--- config.mk ---
export PLATFORM = asap7
export DESIGN_NAME = alu_pipe_param_flat
export DESIGN_NICKNAME = d
export VERILOG_FILES = /design/src/rtl/alu_pipe_param_if.sv /design/src/rtl/alu_pipe_param.sv /design/src/flat_wrapper.sv
export SDC_FILE = /design/constraint.sdc
export NUM_CORES = 1
export LEC_CHECK = 0
export BUFFER_PORTS_ARGS = -buffer_cell BUFx4_ASAP7_75t_R
export CAP_MARGIN = 20
export CORE_ASPECT_RATIO = 0.9
export CORE_MARGIN = 2
export CORE_UTILIZATION = 45
export CORNER = BC
export CTS_BUF_LIST = BUFx2_ASAP7_75t_R BUFx4_ASAP7_75t_R BUFx8_ASAP7_75t_R
export CTS_CLUSTER_SIZE = 8
export DETAILED_ROUTE_END_ITERATION = 10
export MAX_ROUTING_LAYER = M5
export PLACE_DENSITY = 0.67
export SETUP_SLACK_MARGIN = 10.0
export SYNTH_ARGS = -nofsm -noshare
export SYNTH_HDL_FRONTEND = slang
export SYNTH_SLANG_ARGS = --single-unit
--- constraint.sdc ---
# times in ps, capacitances in fF
create_clock -name clk -period 1060 [get_ports clk]
set_input_delay 318 -clock clk [delete_from_list [all_inputs] [get_ports clk]]
set_output_delay 318 -clock clk [all_outputs]
set_load 5 [all_outputs]
--- src/rtl/alu_pipe_param_if.sv ---
// Handshake bundle for alu_pipe_param: operand issue side and result sink side.
interface alu_pipe_param_if #(
   parameter int WIDTH = 8
);
   logic                   in_valid;
   logic                   in_ready;
   logic [2:0]             opcode;
   logic [WIDTH-1:0]       a;
   logic [WIDTH-1:0]       b;
   logic                   out_valid;
   logic                   out_ready;
   logic [2*WIDTH-1:0]     result;
   logic                   zero;
   logic                   ovf;

   // Issue stage / sink view.
   modport master (
      output in_valid, opcode, a, b, out_ready,
      input  in_ready, out_valid, result, zero, ovf
   );

   // ALU view.
   modport slave (
      input  in_valid, opcode, a, b, out_ready,
      output in_ready, out_valid, result, zero, ovf
   );
endinterface

--- src/rtl/alu_pipe_param.sv ---
// Parametrised signed ALU with a single-entry output register and an
// iterative shift-add signed multiplier (one partial product per cycle).
module alu_pipe_param #(
   parameter int WIDTH = 8,
   parameter bit SAT   = 1'b0
) (
   input  logic            clk,
   input  logic            reset,
   alu_pipe_param_if.slave bus
);
   localparam int W2 = 2 * WIDTH;
   localparam int CW = $clog2(WIDTH + 1);
   localparam logic [CW-1:0] CNT_LAST = CW'(WIDTH - 1);
   localparam logic [CW-1:0] CNT_DONE = CW'(WIDTH);

   localparam logic [2:0] OP_ADD = 3'd0;
   localparam logic [2:0] OP_SUB = 3'd1;
   localparam logic [2:0] OP_NOT = 3'd2;
   localparam logic [2:0] OP_ORB = 3'd3;
   localparam logic [2:0] OP_AND = 3'd4;
   localparam logic [2:0] OP_XOR = 3'd5;
   localparam logic [2:0] OP_MUL = 3'd6;
   localparam logic [2:0] OP_SLT = 3'd7;

   // Clamp bounds of the WIDTH-bit signed range, sign-extended to W2.
   localparam logic [W2-1:0] SAT_MAX = {{(W2-WIDTH+1){1'b0}}, {(WIDTH-1){1'b1}}};
   localparam logic [W2-1:0] SAT_MIN = {{(W2-WIDTH+1){1'b1}}, {(WIDTH-1){1'b0}}};

   typedef enum logic {IDLE, MUL} state_t;

   state_t            state;
   logic              out_valid_q;
   logic [W2-1:0]     result_q;
   logic              zero_q;
   logic              ovf_q;

   logic [W2-1:0]     ma;        // multiplicand, shifted left each step
   logic [WIDTH-1:0]  mb;        // multiplier, shifted right each step
   logic [W2-1:0]     acc;
   logic [CW-1:0]     cnt;

   logic [W2-1:0]     ae, be, sum, alu_res, pp, acc_nxt;
   logic              alu_ovf;
   logic              accept;

   assign bus.in_ready  = (state == IDLE) & (~out_valid_q | bus.out_ready);
   assign bus.out_valid = out_valid_q;
   assign bus.result    = result_q;
   assign bus.zero      = zero_q;
   assign bus.ovf       = ovf_q;
   assign accept        = bus.in_valid & bus.in_ready;

   assign ae  = {{WIDTH{bus.a[WIDTH-1]}}, bus.a};
   assign be  = {{WIDTH{bus.b[WIDTH-1]}}, bus.b};
   assign sum = (bus.opcode == OP_SUB) ? ae - be : ae + be;

   // Single-cycle ops; overflow means the upper bits are not a sign extension of bit WIDTH-1.
   always_comb begin
      alu_res = '0;
      alu_ovf = 1'b0;
      case (bus.opcode)
         OP_ADD, OP_SUB: begin
            alu_ovf = ~((&sum[W2-1:WIDTH-1]) | ~(|sum[W2-1:WIDTH-1]));
            alu_res = sum;
            if (SAT && alu_ovf) alu_res = sum[W2-1] ? SAT_MIN : SAT_MAX;
         end
         OP_NOT:  alu_res = ~ae;
         OP_ORB:  alu_res = {{(W2-1){1'b0}}, |bus.b};
         OP_AND:  alu_res = ae & be;
         OP_XOR:  alu_res = ae ^ be;
         OP_SLT:  alu_res = {{(W2-1){1'b0}}, ($signed(bus.a) < $signed(bus.b))};
         default: alu_res = '0;
      endcase
   end

   // Two's complement multiplier: the sign bit of b carries negative weight, so the last partial product is subtracted.
   assign pp      = mb[0] ? ma : '0;
   assign acc_nxt = (cnt == CNT_LAST) ? acc - pp : acc + pp;

   // Control FSM, multiplier datapath and output register.
   always_ff @(posedge clk) begin
      if (reset) begin
         state       <= IDLE;
         out_valid_q <= 1'b0;
         result_q    <= '0;
         zero_q      <= 1'b0;
         ovf_q       <= 1'b0;
         ma          <= '0;
         mb          <= '0;
         acc         <= '0;
         cnt         <= '0;
      end else begin
         if (out_valid_q && bus.out_ready) out_valid_q <= 1'b0;
         case (state)
            IDLE: begin
               if (accept) begin
                  if (bus.opcode == OP_MUL) begin
                     ma    <= ae;
                     mb    <= bus.b;
                     acc   <= '0;
                     cnt   <= '0;
                     state <= MUL;
                  end else begin
                     result_q    <= alu_res;
                     zero_q      <= (alu_res == '0);
                     ovf_q       <= alu_ovf;
                     out_valid_q <= 1'b1;
                  end
               end
            end
            MUL: begin
               if (cnt != CNT_DONE) begin
                  acc <= acc_nxt;
                  ma  <= ma << 1;
                  mb  <= mb >> 1;
                  cnt <= cnt + 1'b1;
               end else if (!out_valid_q || bus.out_ready) begin
                  result_q    <= acc;
                  zero_q      <= (acc == '0);
                  ovf_q       <= 1'b0;
                  out_valid_q <= 1'b1;
                  state       <= IDLE;
               end
            end
            default: state <= IDLE;
         endcase
      end
   end
endmodule

--- src/flat_wrapper.sv ---
// flat-port wrapper written by rule: the top's interface ports become plain ports
module alu_pipe_param_flat 
#(
   parameter int WIDTH = 8,
   parameter bit SAT   = 1'b0
)
  (clk, reset, bus_in_valid, bus_opcode, bus_a, bus_b, bus_out_ready, bus_in_ready, bus_out_valid, bus_result, bus_zero, bus_ovf);
  alu_pipe_param_if #(.WIDTH(WIDTH)) bus_i ();
  input  logic clk;
  input  logic reset;
  input wire logic [$bits(bus_i.in_valid)-1:0] bus_in_valid;
  input wire logic [$bits(bus_i.opcode)-1:0] bus_opcode;
  input wire logic [$bits(bus_i.a)-1:0] bus_a;
  input wire logic [$bits(bus_i.b)-1:0] bus_b;
  input wire logic [$bits(bus_i.out_ready)-1:0] bus_out_ready;
  output wire logic [$bits(bus_i.in_ready)-1:0] bus_in_ready;
  output wire logic [$bits(bus_i.out_valid)-1:0] bus_out_valid;
  output wire logic [$bits(bus_i.result)-1:0] bus_result;
  output wire logic [$bits(bus_i.zero)-1:0] bus_zero;
  output wire logic [$bits(bus_i.ovf)-1:0] bus_ovf;
  assign bus_i.in_valid = bus_in_valid;
  assign bus_i.opcode = bus_opcode;
  assign bus_i.a = bus_a;
  assign bus_i.b = bus_b;
  assign bus_i.out_ready = bus_out_ready;
  assign bus_in_ready = bus_i.in_ready;
  assign bus_out_valid = bus_i.out_valid;
  assign bus_result = bus_i.result;
  assign bus_zero = bus_i.zero;
  assign bus_ovf = bus_i.ovf;
  alu_pipe_param #(.WIDTH(WIDTH), .SAT(SAT)) u_core (.clk(clk), .reset(reset), .bus(bus_i));
endmodule
==> results_dict.tcl, run 1 <==
set metrics [dict create \
    firstDrtPassIters 4 \
    fmax_ghz 1.42 \
    synth_area_per_cell_sq_um 0.120 \
    required_ps 742 \
    pin_count 43 \
    die_w_um 18.8 \
    sw_frac_of_total_pct 35.9 \
    drive_above_1_share_pct 36.6 \
    rows 48 \
    netlist_area_sq_um 89.3 \
    criticalPathCategory "input port to primary output" \
    ys_seq_area_share_pct 20.9 \
    synth_cell_types 49 \
    worstPathArrival_ps 385 \
    pwr-share-clk_pct 25.3 \
    cts_tree "built" \
    viasPerCell 8.20 \
    drc 0 \
    first_iter_violations 224 \
    drt-wirelength-per-cell_um 2.41 \
    yosysWarnings 1 \
    net-switching-power_w 0.0000961 \
    clock_latency_ps 49 \
    overflow 0 \
    numPortBuffers 42 \
    combinationalPowerShare_pct 36.6 \
    rsz0062_at_grt "no" \
    maxSlewHeadroom_pct 38.3 \
    h-tree-depth 3 \
    postCtsSetupBuffers 0 \
    power.leakage_nw 62.3 \
    post_cts_resized 0 \
    tightest_slew_ps 198 \
    route.vias.total 6853 \
    fin_crit_sh_pct 66.3 \
    final_nets 761 \
    final_cell_mix "64 x INVx1, 64 x DFFHQNx1, 59 x OA21x2" \
    numCtsBuffers 9 \
    core_sq_um 191 \
    ys_seq_elements 64 \
    status "completed" \
    antenna_cells 0 \
    ant_nets 0 \
    end_kind "primary output" \
    finalSetupViolCount 0 \
    pre_cts_ws_ps 358 \
    area_growth_pct 4.46 \
    dp_hpwl_um 1510 \
    synth_fp_nets 768 \
    hold_path.class "flop to flop" \
    final_core_util_pct 48.8 \
    tns_ps 0 \
    seqPwrFrac_pct 38.1 \
    cts_sinks 64 \
    min_period_ps 703 \
    internal_power_w 0.000171 \
    postSynth.asyncResetShare_pct 0 \
    max_cap_viol_count 0 \
    final_max_slew_viol_count 0 \
    gp_congestion 0.659 \
    cts_root_buf "BUFx4" \
    initial_core_util_pct 46.7 \
    cts_hold_buf 0 \
    synth_ff_type "DFFHQNx1" \
    grt_max_degree 43 \
    fin_worst_skew_ps 3.09 \
    syn_inst 742 \
    finalWorstSetupSlack_ps 357 \
    ir_drop_mv 0.823 \
    max-clock-path-buffers 2 \
    die_y_um 17.4 \
    p_per_area_nw_per_um2 2870 \
    hold_viol 0 \
    grt_pass1_vias 6228 \
    wl_um 2010 \
    cp-start-kind "input port" \
    dieArea_sq_um 327 \
    critPathMaxFanout 6 \
    grt.total_usage_pct 9.55 \
    clkSlewWorstSetupHoldPaths_ps 18 \
    grt_pass1_wl_um 3180 \
]
[cell families (layout without fill, tap and decap cells)]
family / count (synthesis) / after routing / synth area share [%]
AOI/OAI and AO/OA: 246 / 246 / 33.3
and+or+nand+nor: 237 / 237 / 24.5
buffers and inverters: 126 / 124 / 8.95
DFF: 64 / 64 / 20.9
xor gates and xnor gates: 55 / 55 / 9.96
adders and majority gates: 14 / 14 / 2.30
[routing by layer]
layer / part of all wire [%] / wire length, um / global-route usage (%) / vias up
M1: - / - / - / 2610
M2: 39 / 794 / 16.6 / 3810
M3: 50 / 1020 / 15.3 / 383
M4: 7.9 / 158 / 1.92 / 50
M5: 2.2 / 44 / 1.62 / 0
M6: 0 / 0 / - / 0
M7: 0 / 0 / - / -
[registers in the layout (all words and copies together), names as in the netlist]
register and count:
u_core.bus.result 16, u_core.ma 16, u_core.mb 8, u_core.state 1
u_core.cnt 4, u_core.acc 16, u_core.bus.zero 1, u_core.bus.out_valid 1
u_core.bus.ovf 1
[worst max-delay path, cell delays in order]
cell,delay (ps)
BUFx4,20
NOR2x1,12
NOR2x1,9
BUFx4,25
[synthesized netlist by cell type, drive strengths merged (3+ instances only)]
library cell	count	area, sq um
AND2	29	2.54
AND3	28	2.45
AND4	17	1.78
AND5	6	0.700
AO21	45	3.94
AO22	3	0.408
AO221	29	4.26
AO31	3	0.700
AO32	10	1.17
AOI21	30	3.50
AOI211	8	1.40
AOI221	3	0.612
BUF	62	5.19
DFFHQN	64	18.7
FA	3	0.612
INV	64	2.80
MAJ	11	1.44
NAND2	47	4.11
NAND3	3	0.481
NOR2	52	4.55
OA21	59	6.02
OA211	24	2.80
OA31	4	0.875
OAI21	13	1.52
OAI22	7	1.02
OR2	18	1.60
OR3	26	2.27
OR4	6	0.612
OR5	3	0.350
XNOR2	40	6.46
XOR2	15	2.43
[final timing paths]
| check | from | endpoint | slack [ps] | cells past startpoint |
|---|---|---|---|---|
| max reg2reg | u_core.mb[0] | u_core.acc[9] | 591 | 10 |
| min reg2reg | u_core.mb[5] | u_core.mb[5] | 36 | 1 |
| max | bus_out_ready | bus_in_ready | 357 | 4 |
| min | u_core.mb[5] | u_core.mb[5] | 36 | 1 |
[layout make-up]
type	count	area [sq um]
clock inverter	7	0.875
sequential	64	18.7
inverter	64	2.80
clock buffer	9	0.919
timing repair buffer	44	4.58
tap	96	2.80
fill	979	97.8
multi-input combinational	552	62.6
[power by group through the flow]
stage	registers (W)	clock network, W	logic [W]
after global routing	0.000102	0.0000703	0.000101
final	0.000102	0.0000676	0.0000977
after detailed placement	0.000105	0	0.0000974
after floorplan	0.000103	0	0.0000870
after CTS	0.000102	0.0000676	0.0000976
after global placement	0.000105	0	0.0000962
[metrics by stage]
step,hold WS (ps),area [sq um],std cells,power (W)
floorplan,34.5,89.3,742,0.000190
global placement,35.3,91.2,819,0.000202
detailed placement,35.8,91.4,820,0.000203
CTS,36.1,93.2,836,0.000267
global route,37.1,93.2,836,0.000274
finish,35.9,93.2,836,0.000267
Note: power is estimated with default switching activity, not from simulation.
==> inputs of run 2 (changes only) <==
- clock period: 1060 -> 713 ps (I/O delays scaled with it)
==> run 2 against run 1 <==
Compared with the run above: via count increased by 1.2%; utilization about the same; non-clock buffer count increased by 1; combinational power increased by 48%; routed wire length about the same; first-iteration DRC count decreased by 8.5%; cell area about the same; sequential power increased by 49%; clock power increased by 49%; global-route usage decreased by 0.11 points; worst hold slack about the same; worst setup slack got worse by 140 ps.
==> results_dict.tcl, run 2 (synthesized netlist as in run 1, its figures left out) <==
set metrics [dict create \
    viasPerCell 8.29 \
    area_growth_pct 4.56 \
    grt.total_usage_pct 9.44 \
    route.vias.total 6936 \
    ir_drop_mv 1.17 \
    criticalPathCategory "input port to primary output" \
    p_per_area_nw_per_um2 4260 \
    firstDrtPassIters 4 \
    rows 48 \
    power.leakage_nw 62.4 \
    antenna_cells 0 \
    status "completed" \
    tns_ps 0 \
    final_nets 762 \
    min_period_ps 495 \
    dp_hpwl_um 1500 \
    maxSlewHeadroom_pct 40.0 \
    h-tree-depth 3 \
    critPathMaxStageDelay_ps 26 \
    slowest_stage "BUFx4" \
    postCtsSetupBuffers 0 \
    crit_buf_inv 2 \
    clkSlewWorstSetupHoldPaths_ps 19 \
    cp-start-kind "input port" \
    fin_cells 837 \
    die_w_um 18.8 \
    drive_above_1_share_pct 36.7 \
    worst_hold_slack_ps 35.8 \
    fin_crit_sh_pct 69.4 \
    pin_count 43 \
    numPortBuffers 42 \
    worstPathArrival_ps 281 \
    core_sq_um 191 \
    first_iter_violations 205 \
    clock_latency_ps 50 \
    cp_cell_sequence "BUFx4 -> NOR2x1 -> NOR2x1 -> BUFx4" \
    hold_viol 0 \
    tightest_slew_ps 192 \
    cts_tree "built" \
    end_kind "primary output" \
    gp_congestion 0.632 \
    final_cell_mix "64 x INVx1, 64 x DFFHQNx1, 59 x OA21x2" \
    final_max_slew_viol_count 0 \
    dieArea_sq_um 327 \
    numCtsBuffers 9 \
    drc 0 \
    ant_nets 0 \
    fin_worst_skew_ps 3.29 \
    wl_um 2010 \
    grt_max_degree 43 \
    die_y_um 17.4 \
    critPathMaxFanout 6 \
    grt_pass1_wl_um 3140 \
    fmax_ghz 2.02 \
    cts_hold_buf 0 \
    cts_root_buf "BUFx4" \
    cts_sinks 64 \
    finalSetupViolCount 0 \
    required_ps 499 \
    place_inst 821 \
    drt-wirelength-per-cell_um 2.41 \
    final_core_util_pct 48.8 \
    rsz0062_at_grt "no" \
    max_cap_viol_count 0 \
    hold_path.class "flop to flop" \
    max-clock-path-buffers 2 \
    initial_core_util_pct 46.7 \
    post_cts_resized 0 \
    grt_pass1_vias 6195 \
    path_delay_family "buffers and inverters" \
    overflow 0 \
]
run 2: metal layers:
| layer | vias up | wire length [um] | GRT usage [%] |
|---|---|---|---|
| M1 | 2612 | - | - |
| M2 | 3836 | 777 | 16.4 |
| M5 | 0 | 45 | 1.54 |
| M6 | 0 | 0 | - |
| M7 | - | 0 | - |
| M3 | 433 | 1010 | 15.3 |
| M4 | 55 | 182 | 1.72 |
run 2: metrics by stage:
step / worst slack [ps] / cell area, sq um / total power (W)
global placement: 185 / 91.3 / 0.000300
finish: 218 / 93.3 / 0.000397
floorplan: 194 / 89.3 / 0.000282
detailed placement: 179 / 91.5 / 0.000301
global route: 216 / 93.3 / 0.000407
CTS: 218 / 93.3 / 0.000398
run 2: layout make-up:
cell class	instances	area, sq um
timing repair buffer	45	4.67
multi-input combinational	552	62.6
fill	989	97.7
sequential	64	18.7
clock inverter	7	0.875
clock buffer	9	0.919
inverter	64	2.80
tap	96	2.80
run 2: report_power, final:
part / switching [W] / total [W] / internal, W
Combinational: 0.0000720 / 0.000145 / 0.0000729
Clock: 0.0000635 / 0.000101 / 0.0000374
Sequential: 0.00000747 / 0.000152 / 0.000144
Total: 0.000143 / 0.000397 / 0.000254
run 2: worst paths after layout:
path                               startpoint             to  slack, ps  depth (start not counted)
worst max register to register   u_core.mb[0]  u_core.acc[9]        242                         10
worst min-delay path             u_core.mb[2]   u_core.mb[2]         36                          1
worst max-delay path            bus_out_ready   bus_in_ready        218                          4
worst min register to register   u_core.mb[2]   u_core.mb[2]         36                          1
run 2: worst register-to-register path, stage by stage, from the launching register on:
cell      delay [ps]
DFFHQNx1         114
INVx1             84
OA211x2           57
AO221x1           39
XNOR2x1           30
AO22x2            25
OA221x2           28
AOI211x1          22
XOR2x1            24
AND3x1            21
OA31x2            20
